**config.mk**
```make
export PLATFORM = ihp-sg13g2
export DESIGN_NAME = bitwise_logic_unit
export DESIGN_NICKNAME = d
export VERILOG_FILES = /design/src/rtl/bitwise_logic_pkg.sv /design/src/rtl/bitwise_core.sv /design/src/rtl/bitwise_logic_unit.sv
export SDC_FILE = /design/constraint.sdc
export NUM_CORES = 1
export LEC_CHECK = 0
export BUFFER_PORTS_ARGS = -buffer_cell sg13g2_buf_2
export CAP_MARGIN = 25
export CORE_MARGIN = 24
export CORE_UTILIZATION = 45
export DETAILED_ROUTE_END_ITERATION = 8
export PLACE_DENSITY = 0.81
export SYNTH_ARGS = -nofsm -noshare
export SYNTH_HDL_FRONTEND = slang
export SYNTH_HIERARCHICAL = 1
export SYNTH_SLANG_ARGS = --single-unit
```
**constraint.sdc**
```tcl
create_clock -name clk -period 2.9 [get_ports clk]
set_input_delay 0.435 -clock clk [delete_from_list [all_inputs] [get_ports clk]]
set_output_delay 0.435 -clock clk [all_outputs]
set_load 0.05 [all_outputs]
```
**src/rtl/bitwise_logic_pkg.sv**
```systemverilog
// Shared op codes, base-op encoding and FSM states for bitwise_logic_unit.
// Decode helpers split a 3-bit op into a base operation and an invert flag.
package bitwise_logic_pkg;

  typedef enum logic [2:0] {
    OP_AND    = 3'd0,
    OP_OR     = 3'd1,
    OP_XOR    = 3'd2,
    OP_NAND   = 3'd3,
    OP_NOR    = 3'd4,
    OP_XNOR   = 3'd5,
    OP_PASS_A = 3'd6,
    OP_NOT_A  = 3'd7
  } op_e;

  typedef enum logic [1:0] {
    BASE_AND  = 2'd0,
    BASE_OR   = 2'd1,
    BASE_XOR  = 2'd2,
    BASE_PASS = 2'd3
  } base_e;

  typedef enum logic {
    ST_IDLE = 1'b0,
    ST_ACC  = 1'b1
  } state_e;

  function automatic base_e op_base(input logic [2:0] op);
    case (op)
      OP_AND,  OP_NAND: op_base = BASE_AND;
      OP_OR,   OP_NOR:  op_base = BASE_OR;
      OP_XOR,  OP_XNOR: op_base = BASE_XOR;
      default:          op_base = BASE_PASS;
    endcase
  endfunction

  function automatic logic op_inv(input logic [2:0] op);
    op_inv = (op == OP_NAND) || (op == OP_NOR) || (op == OP_XNOR) || (op == OP_NOT_A);
  endfunction

endpackage

```
**src/rtl/bitwise_core.sv**
```systemverilog
// Combinational base operation; PASS forwards operand a.
// Shared by the per-beat operation and the accumulate fold.
module bitwise_core
  import bitwise_logic_pkg::*;
#(
  parameter int WIDTH = 8
) (
  input  logic [WIDTH-1:0] a,
  input  logic [WIDTH-1:0] b,
  input  base_e            base,
  output logic [WIDTH-1:0] r
);

  always_comb begin
    r = a;
    case (base)
      BASE_AND:  r = a & b;
      BASE_OR:   r = a | b;
      BASE_XOR:  r = a ^ b;
      default:   r = a;
    endcase
  end

endmodule

```
**src/rtl/bitwise_logic_unit.sv**
```systemverilog
// Registered WIDTH-bit logic stage with valid/ready on both sides.
// Define BITWISE_LOGIC_UNIT_ACC_EN to build packet-accumulate mode.
module bitwise_logic_unit
  import bitwise_logic_pkg::*;
#(
  parameter int WIDTH  = 8,
  parameter int BEAT_W = 4
) (
  input  logic              clk,
  input  logic              rst,
  input  logic              in_valid,
  output logic              in_ready,
  input  logic [WIDTH-1:0]  in_a,
  input  logic [WIDTH-1:0]  in_b,
  input  logic [2:0]        in_op,
  input  logic              in_acc,
  input  logic              in_last,
  output logic              out_valid,
  input  logic              out_ready,
  output logic [WIDTH-1:0]  out_y,
  output logic              out_zero,
  output logic              out_ones,
  output logic [BEAT_W-1:0] out_beats
);

  logic              w_accept;
  base_e             w_beat_base;
  logic [WIDTH-1:0]  w_r;
  logic              w_load;
  logic [WIDTH-1:0]  w_res;
  logic [BEAT_W-1:0] w_beats_ld;

  logic              r_out_valid;
  logic [WIDTH-1:0]  r_y;
  logic              r_zero;
  logic              r_ones;
  logic [BEAT_W-1:0] r_beats_out;

  assign in_ready = !r_out_valid || out_ready;
  assign w_accept = in_valid && in_ready;

  bitwise_core #(.WIDTH(WIDTH)) u_beat (
    .a    (in_a),
    .b    (in_b),
    .base (w_beat_base),
    .r    (w_r)
  );

`ifdef BITWISE_LOGIC_UNIT_ACC_EN
  state_e            r_state, w_state_nxt;
  logic [WIDTH-1:0]  r_acc, w_acc_nxt, w_fold;
  base_e             r_base, w_base_nxt;
  logic              r_inv, w_inv_nxt;
  logic [BEAT_W-1:0] r_beats, w_beats_nxt, w_beats_inc;

  // Mid-packet beats use the op latched on the first beat.
  assign w_beat_base = (r_state == ST_ACC) ? r_base : op_base(in_op);
  assign w_beats_inc = (r_beats == {BEAT_W{1'b1}}) ? r_beats : r_beats + BEAT_W'(1);

  // Operands swapped so BASE_PASS yields the newest beat.
  bitwise_core #(.WIDTH(WIDTH)) u_fold (
    .a    (w_r),
    .b    (r_acc),
    .base (r_base),
    .r    (w_fold)
  );

  always_ff @(posedge clk) begin
    if (rst) begin
      r_state <= ST_IDLE;
      r_acc   <= '0;
      r_base  <= BASE_AND;
      r_inv   <= 1'b0;
      r_beats <= '0;
    end else begin
      r_state <= w_state_nxt;
      r_acc   <= w_acc_nxt;
      r_base  <= w_base_nxt;
      r_inv   <= w_inv_nxt;
      r_beats <= w_beats_nxt;
    end
  end

  always_comb begin
    w_state_nxt = r_state;
    w_acc_nxt   = r_acc;
    w_base_nxt  = r_base;
    w_inv_nxt   = r_inv;
    w_beats_nxt = r_beats;
    w_load      = 1'b0;
    w_res       = '0;
    w_beats_ld  = '0;
    if (w_accept) begin
      case (r_state)
        ST_IDLE: begin
          if (in_acc && !in_last) begin
            w_state_nxt = ST_ACC;
            w_acc_nxt   = w_r;
            w_base_nxt  = op_base(in_op);
            w_inv_nxt   = op_inv(in_op);
            w_beats_nxt = BEAT_W'(1);
          end else begin
            w_load     = 1'b1;
            w_res      = op_inv(in_op) ? ~w_r : w_r;
            w_beats_ld = BEAT_W'(1);
          end
        end
        default: begin
          if (in_last) begin
            w_state_nxt = ST_IDLE;
            w_acc_nxt   = '0;
            w_beats_nxt = '0;
            w_load      = 1'b1;
            w_res       = r_inv ? ~w_fold : w_fold;
            w_beats_ld  = w_beats_inc;
          end else begin
            w_acc_nxt   = w_fold;
            w_beats_nxt = w_beats_inc;
          end
        end
      endcase
    end
  end
`else
  logic w_unused;
  assign w_unused    = in_acc ^ in_last;
  assign w_beat_base = op_base(in_op);

  always_comb begin
    w_load     = w_accept;
    w_res      = op_inv(in_op) ? ~w_r : w_r;
    w_beats_ld = BEAT_W'(1);
  end
`endif

  always_ff @(posedge clk) begin
    if (rst) begin
      r_out_valid <= 1'b0;
      r_y         <= '0;
      r_zero      <= 1'b0;
      r_ones      <= 1'b0;
      r_beats_out <= '0;
    end else if (w_load) begin
      r_out_valid <= 1'b1;
      r_y         <= w_res;
      r_zero      <= (w_res == '0);
      r_ones      <= (&w_res);
      r_beats_out <= w_beats_ld;
    end else if (out_ready) begin
      r_out_valid <= 1'b0;
    end
  end

  assign out_valid = r_out_valid;
  assign out_y     = r_y;
  assign out_zero  = r_zero;
  assign out_ones  = r_ones;
  assign out_beats = r_beats_out;

endmodule
```
**ihp-sg13g2_excerpts/config.mk**
```make
# Some lines of ihp-sg13g2/config.mk
# The design's config.mk overrides what is set with ?=.
export DONT_USE_CELLS += \
sg13g2_lgcp_1 \
sg13g2_sighold \
sg13g2_slgcp_1 \
sg13g2_dfrbp_2
export MIN_ROUTING_LAYER    ?= Metal2
export MAX_ROUTING_LAYER    ?= Metal5
```
**ihp-sg13g2_excerpts/tech.lef**
```lef
# Some lines of ihp-sg13g2/lef/sg13g2_tech.lef
LAYER Metal1
  TYPE ROUTING ;
  DIRECTION HORIZONTAL ;
  PITCH 0.42 ;
  WIDTH 0.16 ;
END Metal1
LAYER Metal2
  TYPE ROUTING ;
  DIRECTION VERTICAL ;
  PITCH 0.48 ;
  WIDTH 0.20 ;
END Metal2
LAYER Metal3
  TYPE ROUTING ;
  DIRECTION HORIZONTAL ;
  PITCH 0.42 ;
  WIDTH 0.20 ;
END Metal3
LAYER Metal4
  TYPE ROUTING ;
  DIRECTION VERTICAL ;
  PITCH 0.48 ;
  WIDTH 0.20 ;
END Metal4
LAYER Metal5
  TYPE ROUTING ;
  DIRECTION HORIZONTAL ;
  PITCH 0.42 ;
  WIDTH 0.20 ;
END Metal5
# Some lines of ihp-sg13g2/lef/sg13g2_stdcell.lef
SITE CoreSite
  CLASS CORE ;
  SIZE 0.48 BY 3.78 ;
END CoreSite
```
**ihp-sg13g2_excerpts/setRC.tcl**
```tcl
# Some lines of ihp-sg13g2/setRC.tcl
# kohm/um and pF/um, for estimates until the routed wires are extracted.
set_layer_rc -layer Metal2 -resistance 2.53519E-03 -capacitance 1.69121E-04
set_layer_rc -layer Metal3 -resistance 1.54329E-03 -capacitance 1.82832E-04
set_layer_rc -layer Metal4 -resistance 6.31424E-04 -capacitance 1.66454E-04
set_layer_rc -layer Metal5 -resistance 6.84051E-04 -capacitance 8.57431E-05
set_wire_rc -signal -resistance 2.07259E-03 -capacitance 1.73072E-04
set_wire_rc -clock -resistance 2.48603E-03 -capacitance 1.44812E-04
```
**ihp-sg13g2_excerpts/cells.lib**
```liberty
/* An excerpt, not the whole library; the values are those that the flow read. Cells: for some kinds
   of gate, the type with the most total area after synthesis (run 1). It also covers part of the
   worst setup path after layout (run 1). Delay tables are given for some arcs of that path, cut to
   the rows and columns near its slews and loads. Of an arc's conditions, only those that set its
   delay on the path are kept. Other cells, attributes and tables are omitted. */
/* ihp-sg13g2/lib/sg13g2_stdcell_typ_1p20V_25C.lib */
library (sg13g2_stdcell_typ_1p20V_25C) {
  delay_model : table_lookup;
  capacitive_load_unit (1,pf);
  leakage_power_unit : "1pW";
  time_unit : "1ns";
  voltage_unit : "1V";
  input_threshold_pct_fall : 50;
  input_threshold_pct_rise : 50;
  nom_temperature : 25;
  nom_voltage : 1.2;
  output_threshold_pct_fall : 50;
  output_threshold_pct_rise : 50;
  slew_lower_threshold_pct_fall : 20;
  slew_lower_threshold_pct_rise : 20;
  slew_upper_threshold_pct_fall : 80;
  slew_upper_threshold_pct_rise : 80;
  operating_conditions (sg13g2_stdcell_typ_1p20V_25C) {
    process : 1;
    temperature : 25;
    voltage : 1.2;
  }
  lu_table_template (TIMING_DELAY_7x7ds1) {
    variable_1 : input_net_transition;
    variable_2 : total_output_net_capacitance;
  }
  cell (sg13g2_a221oi_1) {
    area : 14.5152;
    cell_leakage_power : 157.856;
    pin (Y) {
      direction : "output";
      function : "!((A1*A2)+(B1*B2)+C1)";
      timing () {
        related_pin : "A2";
        timing_sense : negative_unate;
        timing_type : combinational;
        when : "(A1 * B1 * !B2 * !C1)";
        cell_rise (TIMING_DELAY_7x7ds1) {
          index_1 ("0.0186, 0.0966");
          index_2 ("0.001, 0.0234, 0.039");
          values ( \
            "0.118621, 0.318279, 0.455509", \
            "0.148888, 0.349803, 0.48724" \
          );
        }
      }
    }
    pin (A1) {
      direction : "input";
      capacitance : 0.00296655;
      rise_capacitance : 0.00294125;
      fall_capacitance : 0.00299185;
    }
    pin (A2) {
      direction : "input";
      capacitance : 0.00300247;
      rise_capacitance : 0.00305076;
      fall_capacitance : 0.00295419;
    }
    pin (B1) {
      direction : "input";
      capacitance : 0.00292453;
      rise_capacitance : 0.00291621;
      fall_capacitance : 0.00293285;
    }
    pin (B2) {
      direction : "input";
      capacitance : 0.00302059;
      rise_capacitance : 0.00308525;
      fall_capacitance : 0.00295594;
    }
    pin (C1) {
      direction : "input";
      capacitance : 0.0028559;
      rise_capacitance : 0.00293337;
      fall_capacitance : 0.00277843;
    }
  }
  cell (sg13g2_buf_1) {
    area : 7.2576;
    pin (X) {
      direction : "output";
      function : "A";
      timing () {
        related_pin : "A";
        timing_sense : positive_unate;
        timing_type : combinational;
        cell_rise (TIMING_DELAY_7x7ds1) {
          index_1 ("0.174, 0.3294");
          index_2 ("0.0234, 0.039, 0.0648");
          values ( \
            "0.170779, 0.214343, 0.286279", \
            "0.202704, 0.246186, 0.317797" \
          );
        }
      }
    }
    pin (A) {
      direction : "input";
      capacitance : 0.00226339;
      rise_capacitance : 0.00229273;
      fall_capacitance : 0.00223405;
    }
  }
  cell (sg13g2_buf_16) {
    area : 45.36;
    cell_leakage_power : 1385.39;
    pin (X) {
      direction : "output";
      function : "A";
    }
    pin (A) {
      direction : "input";
      capacitance : 0.0170499;
      rise_capacitance : 0.0173358;
      fall_capacitance : 0.016764;
    }
  }
  cell (sg13g2_dfrbpq_1) {
    area : 48.9888;
    cell_leakage_power : 510.516;
    pin (Q) {
      direction : "output";
      function : "IQ";
    }
    pin (CLK) {
      direction : "input";
      capacitance : 0.00276968;
      rise_capacitance : 0.00296935;
      fall_capacitance : 0.00253673;
    }
    pin (D) {
      direction : "input";
      capacitance : 0.00141962;
      rise_capacitance : 0.00140953;
      fall_capacitance : 0.00142972;
    }
    pin (RESET_B) {
      direction : "input";
      capacitance : 0.00508666;
      rise_capacitance : 0.00509659;
      fall_capacitance : 0.00507838;
    }
    ff (IQ,IQN) {
      clear : "RESET_B'";
      clocked_on : "CLK";
      next_state : "D";
    }
  }
  cell (sg13g2_nand2_1) {
    area : 7.2576;
    cell_leakage_power : 81.2456;
    pin (Y) {
      direction : "output";
      function : "!(A*B)";
    }
    pin (A) {
      direction : "input";
      capacitance : 0.00288593;
      rise_capacitance : 0.00292764;
      fall_capacitance : 0.00284422;
    }
    pin (B) {
      direction : "input";
      capacitance : 0.00297812;
      rise_capacitance : 0.00309603;
      fall_capacitance : 0.0028602;
    }
  }
  cell (sg13g2_nand2b_1) {
    area : 9.072;
    pin (Y) {
      direction : "output";
      function : "!(!A_N*B)";
      timing () {
        related_pin : "A_N";
        timing_sense : positive_unate;
        timing_type : combinational;
        cell_fall (TIMING_DELAY_7x7ds1) {
          index_1 ("0.0186, 0.0966, 0.174");
          index_2 ("0.001, 0.0234");
          values ( \
            "0.0626503, 0.158686", \
            "0.0948581, 0.191487", \
            "0.11484, 0.211766" \
          );
        }
      }
    }
    pin (A_N) {
      direction : "input";
      capacitance : 0.00224218;
      rise_capacitance : 0.0022721;
      fall_capacitance : 0.00221226;
    }
    pin (B) {
      direction : "input";
      capacitance : 0.00302537;
      rise_capacitance : 0.00314371;
      fall_capacitance : 0.00290704;
    }
  }
  cell (sg13g2_nor4_2) {
    area : 21.7728;
    pin (Y) {
      direction : "output";
      function : "!(A+B+C+D)";
      timing () {
        related_pin : "B";
        timing_sense : negative_unate;
        timing_type : combinational;
        cell_rise (TIMING_DELAY_7x7ds1) {
          index_1 ("0.0186, 0.0966");
          index_2 ("0.001, 0.0468");
          values ( \
            "0.106402, 0.381209", \
            "0.131772, 0.407908" \
          );
        }
      }
    }
    pin (A) {
      direction : "input";
      capacitance : 0.00575888;
      rise_capacitance : 0.00569235;
      fall_capacitance : 0.0058254;
    }
    pin (B) {
      direction : "input";
      capacitance : 0.00571716;
      rise_capacitance : 0.00569981;
      fall_capacitance : 0.0057345;
    }
    pin (C) {
      direction : "input";
      capacitance : 0.00567206;
      rise_capacitance : 0.00570015;
      fall_capacitance : 0.00564397;
    }
    pin (D) {
      direction : "input";
      capacitance : 0.00553397;
      rise_capacitance : 0.00571868;
      fall_capacitance : 0.00534926;
    }
  }
  cell (sg13g2_o21ai_1) {
    area : 9.072;
    pin (Y) {
      direction : "output";
      function : "!((A1+A2)*B1)";
      timing () {
        related_pin : "A1";
        timing_sense : negative_unate;
        timing_type : combinational;
        cell_fall (TIMING_DELAY_7x7ds1) {
          index_1 ("0.0966, 0.174, 0.3294");
          index_2 ("0.001, 0.0234");
          values ( \
            "0.0732122, 0.176555", \
            "0.089886, 0.206298", \
            "0.11147, 0.254549" \
          );
        }
      }
    }
    pin (A1) {
      direction : "input";
      capacitance : 0.00337155;
      rise_capacitance : 0.00346418;
      fall_capacitance : 0.00327892;
    }
    pin (A2) {
      direction : "input";
      capacitance : 0.0033406;
      rise_capacitance : 0.00352754;
      fall_capacitance : 0.00315366;
    }
    pin (B1) {
      direction : "input";
      capacitance : 0.00320963;
      rise_capacitance : 0.00329962;
      fall_capacitance : 0.00311964;
    }
  }
  cell (sg13g2_xnor2_1) {
    area : 14.5152;
    pin (Y) {
      direction : "output";
      function : "!(A^B)";
      timing () {
        related_pin : "B";
        timing_sense : non_unate;
        timing_type : combinational;
        cell_rise (TIMING_DELAY_7x7ds1) {
          index_1 ("0.0186, 0.0966");
          index_2 ("0.001, 0.0234, 0.039");
          values ( \
            "0.04714, 0.18021, 0.270233", \
            "0.0754391, 0.216223, 0.306536" \
          );
        }
      }
    }
    pin (A) {
      direction : "input";
      capacitance : 0.00562179;
      rise_capacitance : 0.00565498;
      fall_capacitance : 0.0055886;
    }
    pin (B) {
      direction : "input";
      capacitance : 0.00508831;
      rise_capacitance : 0.00510961;
      fall_capacitance : 0.00506701;
    }
  }
  cell (sg13g2_xor2_1) {
    area : 14.5152;
    cell_leakage_power : 184.817;
    pin (X) {
      direction : "output";
      function : "(A^B)";
    }
    pin (A) {
      direction : "input";
      capacitance : 0.00574527;
      rise_capacitance : 0.00581365;
      fall_capacitance : 0.00567688;
    }
    pin (B) {
      direction : "input";
      capacitance : 0.00513561;
      rise_capacitance : 0.00521677;
      fall_capacitance : 0.00505445;
    }
  }
}
```
Word-level counts from Yosys, hierarchy flattened
Index checks and enable logic that the tools add are counted.
{"block": "classes", "n_eq_ne": 8, "mux": 5, "bitwise": 4, "reduce_logical": 14}
{"operator": "8-bit one-hot mux with 3 select lines", "count": 1}
{"operator": "3-bit == test, second input constant", "count": 3}
{"operator": "8-bit AND", "count": 1}
{"operator": "8-bit zero test", "count": 1}
{"operator": "8-bit 2-to-1 mux", "count": 1}
{"operator": "8-bit NOT", "count": 1}
{"operator": "8-bit OR", "count": 1}
{"operator": "8-bit AND reduction", "count": 1}
{"operator": "8-bit bitwise XOR", "count": 1}
{"operator": "3-bit by 2-bit == test with 1-bit output, second input constant", "count": 2}
{"operator": "2-bit one-hot mux with 3 select lines", "count": 1}
{"operator": "2-bit OR reduction", "count": 3}
{"operator": "1-bit logical OR", "count": 4}
{"operator": "3-bit by 1-bit == test with 1-bit output, second input constant", "count": 1}
{"operator": "3-bit zero test", "count": 1}
{"operator": "2-bit by 1-bit == test with 1-bit output, second input constant", "count": 1}
{"operator": "2-bit == test, second input constant", "count": 1}
{"operator": "2-bit zero test", "count": 1}
{"operator": "1-bit 2-to-1 mux", "count": 2}
{"operator": "2-bit nonzero test", "count": 1}
{"operator": "1-bit logical AND", "count": 1}
{"operator": "1-bit zero test", "count": 1}
{"block": "word_totals", "register_bits": 12, "in_bits": 25, "out_inout_bits": 16}

Logic depth before layout (Yosys ltp)
Gate-level depths: netlist (run 1).
{"block": "logic_depth", "ltp_word": 8, "ltp_mapped": 11, "mapped_depth_nobuf": 9}

Cells and area by module
Netlist (run 1), hierarchy kept.
{"module": "bitwise_logic_unit", "instances": 1, "cells_per_inst": 79, "area_per_inst_um2": 1300.9}
{"module": "bitwise_core", "instances": 1, "cells_per_inst": 46, "area_per_inst_um2": 531.6}

Worst setup path before layout (run 1)
OpenSTA, ideal clock, no wires.
{"block": "synth_path", "path_kind": "in2reg", "start": "in in_op[1]", "end": "reg r_ones, in the netlist out_ones", "setup_ps": 135, "arrival_time_ps": 1586, "required_ps": 2765, "path_slack_ps": 1179, "stages": 10, "n_path_buf": 2, "path_cell_list": "nand2b_1 > xnor2_1 > buf_16 > buf_16 > o21ai_1 > a221oi_1 > nand4_1 > nor2_1 > nor3_1 > nor4_2"}
{"block": "synth_via", "elab_chain_len": 8, "elab_cells_between_ends": 21}
{"item": "from (decl)", "line_no": "bitwise_logic_unit.sv:15", "rtl": "input logic [2:0] in_op,"}
{"item": "3-bit == test (tied with other cells)", "line_no": "bitwise_logic_pkg.sv:29", "rtl": "case (op)"}
{"item": "2-bit OR reduction", "line_no": "bitwise_logic_pkg.sv:29"}
{"item": "2-bit one-hot mux with 3 select lines (*)", "line_no": "bitwise_logic_pkg.sv:29"}
{"item": "named net w_beat_base[0]", "line_no": "bitwise_logic_unit.sv:27", "rtl": "base_e w_beat_base;"}
{"item": "2-bit == test (tied with other cells)", "line_no": "bitwise_core.sv:16", "rtl": "case (base)"}
{"item": "8-bit one-hot mux with 3 select lines (*)", "line_no": "bitwise_core.sv:16"}
{"item": "named net w_r[6]", "line_no": "bitwise_logic_unit.sv:28", "rtl": "logic [WIDTH-1:0] w_r;"}
{"item": "8-bit NOT", "line_no": "bitwise_logic_unit.sv:131", "rtl": "w_res = op_inv(in_op) ? ~w_r : w_r;"}
{"item": "8-bit 2-to-1 mux (*)", "line_no": "bitwise_logic_unit.sv:131"}
{"item": "8-bit AND reduction (*)", "line_no": "bitwise_logic_unit.sv:147", "rtl": "r_ones <= (&w_res);"}
{"item": "to (signal assigned)", "line_no": "bitwise_logic_unit.sv:147"}
{"item": "to (decl)", "line_no": "bitwise_logic_unit.sv:36", "rtl": "logic r_ones;"}
The timed path passes the listed nets; every way through them passes the cells marked *.
A chain may end at the register's enable or synchronous reset.

Final worst setup path (run 1)
Same ends and word-level chain as after synthesis.

The excerpt's cells in the synthesized netlist (run 1)
{"cell": "dfrbpq_1", "count": 12, "area_um2": 587.9}
{"cell": "nand2_1", "count": 23, "area_um2": 166.9}
{"cell": "a221oi_1", "count": 8, "area_um2": 116.1}
{"cell": "xor2_1", "count": 8, "area_um2": 116.1}
{"cell": "buf_16", "count": 2, "area_um2": 90.7}
{"cell": "o21ai_1", "count": 8, "area_um2": 72.6}
{"cell": "nand2b_1", "count": 6, "area_um2": 54.4}
{"cell": "nor4_2", "count": 2, "area_um2": 43.5}
{"cell": "buf_1", "count": 4, "area_um2": 29.0}
{"cell": "xnor2_1", "count": 1, "area_um2": 14.5}
{"cell": "other types (18)", "count": 51, "area_um2": 540.7}
{"cell": "total", "count": 125, "area_um2": 1832.5}

Slew, load and delay along the final worst setup path (run 1)
Loads are pin plus wire capacitance. Wire resistance can move a delay away from a plain table lookup.
{"block": "layout_launch", "path_kind": "in2reg", "input_arrival_ns": 0.4350}
{"cell": "buf_2", "arc": "A -> X", "edges": "fall -> fall", "input_wire_delay_ns": 0.0001, "in_slew_ns": 0.0002, "output_load_pF": 0.0128, "arc_delay_ns": 0.0682}
{"cell": "nand2b_1", "arc": "A_N -> Y", "edges": "fall -> fall", "input_wire_delay_ns": 0.0001, "in_slew_ns": 0.0312, "output_load_pF": 0.0063, "arc_delay_ns": 0.0906}
{"cell": "xnor2_1", "arc": "B -> Y", "edges": "fall -> rise", "input_wire_delay_ns": 0.0000, "in_slew_ns": 0.0505, "output_load_pF": 0.0189, "arc_delay_ns": 0.1674}
{"cell": "buf_1", "arc": "A -> X", "edges": "rise -> rise", "input_wire_delay_ns": 0.0001, "in_slew_ns": 0.1806, "output_load_pF": 0.0323, "arc_delay_ns": 0.1970}
{"cell": "o21ai_1", "arc": "A1 -> Y", "edges": "rise -> fall", "input_wire_delay_ns": 0.0002, "in_slew_ns": 0.1379, "output_load_pF": 0.0042, "arc_delay_ns": 0.0978}
{"cell": "a221oi_1", "arc": "A2 -> Y", "edges": "fall -> rise", "input_wire_delay_ns": 0.0000, "in_slew_ns": 0.0562, "output_load_pF": 0.0167, "arc_delay_ns": 0.2732}
{"cell": "nand4_1", "arc": "D -> Y", "edges": "rise -> fall", "input_wire_delay_ns": 0.0003, "in_slew_ns": 0.2649, "output_load_pF": 0.0044, "arc_delay_ns": 0.1713}
{"cell": "nor2_1", "arc": "A -> Y", "edges": "fall -> rise", "input_wire_delay_ns": 0.0000, "in_slew_ns": 0.1184, "output_load_pF": 0.0115, "arc_delay_ns": 0.1361}
{"cell": "nor3_1", "arc": "C -> Y", "edges": "rise -> fall", "input_wire_delay_ns": 0.0001, "in_slew_ns": 0.1210, "output_load_pF": 0.0089, "arc_delay_ns": 0.0793}
{"cell": "nor4_2", "arc": "B -> Y", "edges": "fall -> rise", "input_wire_delay_ns": 0.0001, "in_slew_ns": 0.0714, "output_load_pF": 0.0018, "arc_delay_ns": 0.1286}
{"block": "layout_capture", "arrival_time_ns": 1.8454, "required_ns": 2.9350, "path_slack_ns": 1.0896}

==> flow_summary.toml, run 1 <==
[finish]
area_growth_pct = 15.5
diodes = 0
design_area_sq_mm = 0.00212
nNetsFinal = 200
final_cell_mix = "buf_2 (38), nand2_1 (23), dfrbpq_1 (12), tiehi (12)"
fill_cells = 229
drive_gt1_frac = 0.289
fin_cells = 173
layout_commonest_cell = "buf_2"

[cts]
ctsResizeCount = 0
clock-sinks = 12
htree_levels = 1
insertion_delay_ns = 0.16
clock_path_buffers = 2
post_cts.repair.setup_buffers = 0
clk_pin_slew_ns = 0.06
cts_tree = "done"
cts_buffers = 3
cts.root.buffer_cell = "buf_2"
cts_hold_buf = 0

[detailed_routing]
drt-pass1-iter-count = 4
vias_per_cell = 5.60
drc_errors = 0
drt_wl_total_microns = 3840
drt_iter0_markers = 43
vias = 969
antenna_left = 0
wl_per_cell_microns = 22.2

[global_routing]
grt_pass1_wl_microns = 6160
grt_usage = 0.0441
grt-ovfl-total = 0
grt_max_degree = 9
antenna_found_initial = 0
grt_pass1_vias = 1018

[power_and_ir_drop]
seq_power_share = 0.575
power.density_mw_per_mm2 = 200
clockPowerShare = 0.122
p_leak_nw = 116
power_switching_w = 0.000117
p_sw_frac = 0.276
ir_drop_v = 0.00109
combPwrFrac = 0.303
p_int_w = 0.000307

[timing]
period_needed_ns = 1.81
setup_total_negative_slack_ns = 0
layout_worst_path_cycle_share = 0.624
holdWs_ns = 0.302
drv_fanout = 0
finClkSkew_ns = 0.000389
worstMarginPinSlew_ns = 0.265
max_freq_mhz = 552
fin_ws_ns = 1.09
rsz0062_at_grt = "no"
drv_slew = 0
hold_viol = 0
slew_headroom = 0.894
finalSetupViolCount = 0

[worst_setup_path]
cp_max_fo = 8
arrival_ns = 1.85
worstPathRequired_ns = 2.94
setup.worst_path.start_class = "primary input"
end_kind = "flop"
path_class = "in -> reg"

[logic_synthesis]
synth_cell_type_count = 28
synth.yosys.seq_area_share = 0.321
synth_area_per_cell_sq_um = 14.7
syn_inst = 125
yosysWarnings = 4
ys_ff_latch = 12
synthesis.area_sq_mm = 0.00183

[floorplanning]
core.rowCount = 16
taps = 0
die_w_microns = 112
initial_core_util = 0.478
core_area_sq_mm = 0.00383
io_pins = 41
die-area_sq_mm = 0.0125
die_y_microns = 112

[hold_path]
hold_class = "reg -> reg"

[placed_design]
place_ws_ns = 0.918
place.gp.congestion = 0.551
place_hpwl_microns = 3320
port_buffers = 35
placedInstanceArea_sq_mm = 0.00209
place_inst = 170

[outcome]
status = "finished, final reports clean"

[run]
cap_violations = 0
==> kinds of logic after synthesis <==
logic type	share of synthesized area
other	0.00792
buffers and inverters	0.125
AO/OA/AOI/OAI	0.152
XOR/XNOR	0.0713
multiplexers	0.0218
AND/OR/NAND/NOR	0.301
flip-flops	0.321
==> worst max-delay path: stages <==
cell and delay [ns]:
buf_2 0.07, nand2b_1 0.09, xnor2_1 0.17, buf_1 0.20, o21ai_1 0.10, a221oi_1 0.27, nand4_1 0.17, nor2_1 0.14
nor3_1 0.08, nor4_2 0.13
==> per-stage QoR <==
stage | power (W) | util
after floorplan | 0.000356 | -
after global placement | 0.000371 | 0.545
after detailed placement | 0.000377 | 0.545
after CTS | 0.000428 | 0.553
after global routing | 0.000449 | 0.553
final | 0.000424 | 0.553
==> power groups by stage <==
stage	registers, W	clock network [W]	logic [W]
final	0.000244	0.0000516	0.000129
after global routing	0.000245	0.0000627	0.000141
after CTS	0.000244	0.0000549	0.000129
after detailed placement	0.000248	0	0.000129
after global placement	0.000248	0	0.000124
after floorplan	0.000271	0	0.0000855
==> state kept, by name, indices dropped and copies added, names as in the netlist <==
signal / count
out_ones: 1
out_y: 8
out_beats: 1
out_zero: 1
out_valid: 1
==> synthesized netlist by cell type, drive strengths merged <==
cell | number | area share
nor4 | 4 | 0.036
a221oi | 8 | 0.063
inv | 4 | 0.013
nor2b | 2 | 0.0099
tielo | 1 | 0.0040
nand2 | 24 | 0.097
dfrbpq | 12 | 0.32
nand4 | 2 | 0.012
and2 | 3 | 0.015
buf | 10 | 0.11
nand2b | 9 | 0.053
tiehi | 1 | 0.0040
nor2 | 11 | 0.046
a21oi | 10 | 0.050
xnor2 | 1 | 0.0079
xor2 | 8 | 0.063
o21ai | 8 | 0.040
nor3 | 5 | 0.033
mux2 | 2 | 0.022
==> final timing paths <==
kind | cells past startpoint | slack, ns | start | to
worst max-delay path | 10 | 1.09 | in_op[1] | out_ones$_SDFFE_PP0P_
worst min-delay path | 2 | 0.30 | out_y[4]$_SDFFE_PP0P_ | out_y[4]$_SDFFE_PP0P_
worst max register to register | 5 | 1.99 | out_valid$_SDFFE_PP0P_ | out_ones$_SDFFE_PP0P_
worst min register to register | 2 | 0.30 | out_y[4]$_SDFFE_PP0P_ | out_y[4]$_SDFFE_PP0P_
==> final cells by class <==
class,instances,area (sq um),share of cell area
clock buffers,3,27.2,0.0129
inverters,4,23.6,0.0111
multi-input cells,97,1000,0.473
flip-flops and latches,12,588,0.278
tie cells,15,109,0.0514
repair buffers,42,368,0.174
==> routing by layer <==
metal	GRT usage	wire [microns]	vias to the layer above	part of all wire
Metal3	0.0713	1850	27	0.48
Metal4	0.000767	99	0	0.026
Metal2	0.109	1890	427	0.49
Metal5	0	0	-	0
Metal1	-	-	515	-
Power figures use the tool's default switching activity.
==> inputs of run 2 (changes only) <==
- clock period: 2.9 -> 1.9 ns (I/O delays scaled with it)
==> flow_summary.toml, run 2 (same netlist as run 1, synthesis figures left out) <==
[worst_setup_path]
path_class = "in -> reg"
arrival_ns = 1.67
worstPathRequired_ns = 1.93
ff2ff_setup_slack_ns = 0.98
critPathMaxStageDelay_ns = 0.18
crit_slowest_cell = "buf_2"
cp_max_fo = 7
cp_cell_sequence = "buf_2, nand2b_1, xnor2_1, buf_2, buf_1, nand2b_1, o21ai_1, a221oi_1, buf_1, nor4_1, and2_1, nor3_2, nor4_2"
setup.worst_path.start_class = "primary input"
end_kind = "flop"

[run]
cap_violations = 0

[floorplanning]
initial_core_util = 0.478
core.rowCount = 16
taps = 0
die_w_microns = 112
core_area_sq_mm = 0.00383
die-area_sq_mm = 0.0125
die_y_microns = 112
io_pins = 41

[cts]
cts_hold_buf = 0
cts_buffers = 3
cts_tree = "done"
post_cts.repair.setup_buffers = 0
cts.root.buffer_cell = "buf_2"
htree_levels = 1
clk_pin_slew_ns = 0.06
ctsResizeCount = 0
clock_path_buffers = 2
clock-sinks = 12
insertion_delay_ns = 0.17

[finish]
fill_cells = 228
diodes = 0
final_cell_mix = "buf_2 (39), nand2_1 (23), dfrbpq_1 (12), tiehi (12), buf_1 (12)"
largest_reg_flops = 8
area_growth_pct = 18.0
nNetsFinal = 206
drive_gt1_frac = 0.285
layout_commonest_cell = "buf_2"

[timing]
period_needed_ns = 1.64
setup_total_negative_slack_ns = 0
holdWs_ns = 0.300
layout_worst_path_cycle_share = 0.864
slew_headroom = 0.898
worstMarginPinSlew_ns = 0.256
rsz0062_at_grt = "no"
max_freq_mhz = 609
drv_fanout = 0
drv_slew = 0
hold_viol = 0
finClkSkew_ns = 0.00165
finalSetupViolCount = 0

[global_routing]
grt_pass1_vias = 1031
grt-ovfl-total = 0
antenna_found_initial = 0
grt_max_degree = 9
grt_pass1_wl_microns = 6070
grt_usage = 0.0436

[detailed_routing]
vias_per_cell = 5.53
drc_errors = 0
drt_iter0_markers = 57
drt-pass1-iter-count = 4
drt_wl_total_microns = 3880
antenna_left = 0
wl_per_cell_microns = 21.7
vias = 990

[power_and_ir_drop]
p_leak_nw = 112
power.density_mw_per_mm2 = 304
power_w = 0.000656
ir_drop_v = 0.00109

[placed_design]
port_buffers = 35
place_hpwl_microns = 3380
place.gp.congestion = 0.548

[hold_path]
hold_class = "in -> reg"

[outcome]
status = "finished, final reports clean"
[run 2: where the power goes]
group	total (W)	switching, W	internal (W)
clock	0.0000800	0.0000484	0.0000316
sequential	0.000373	0.00000643	0.000366
combinational	0.000204	0.000127	0.0000763
total	0.000656	0.000182	0.000474
[run 2: path summary, 6_finish.rpt]
path | from | end | cells after the start
setup / recovery | in_op[1] | out_zero$_SDFFE_PP0P_ | 13
hold / removal | in_valid | out_valid$_SDFFE_PP0P_ | 3
setup reg to reg | out_valid$_SDFFE_PP0P_ | out_zero$_SDFFE_PP0P_ | 5
hold reg to reg | out_beats[0]$_SDFFE_PP0P_ | out_beats[0]$_SDFFE_PP0P_ | 2
[run 2: metal layers]
layer / part of all wire / track usage / routed length [microns]
Metal5: 0 / 0 / 0
Metal4: 0.028 / 0 / 110
Metal3: 0.48 / 0.0707 / 1860
Metal2: 0.49 / 0.108 / 1920
[run 2: through the flow]
stage | instance area [sq um] | cells | setup WS [ns] | util
after floorplan | 1930 | 138 | 0.329 | -
after global placement | 2140 | 176 | 0.158 | 0.557
after detailed placement | 2140 | 176 | 0.106 | 0.557
after CTS | 2160 | 179 | 0.280 | 0.564
after global routing | 2160 | 179 | 0.134 | 0.564
final | 2160 | 179 | 0.259 | 0.564
[run 2: cell type report]
class                   count  area, sq um  area share
flip-flops and latches     12          588       0.272
inverters                   4         23.6      0.0109
clock buffers               3         27.2      0.0126
tie cells                  15          109      0.0503
repair buffers             48          414       0.191
multi-input cells          97         1000       0.463
[run 2: worst max-delay path, delay by kind of cell]
kind	cells	cell delay (ns)
xor+xnor	1	0.16
compound gates	2	0.15
buf+inv	4	0.48
simple gates	6	0.61
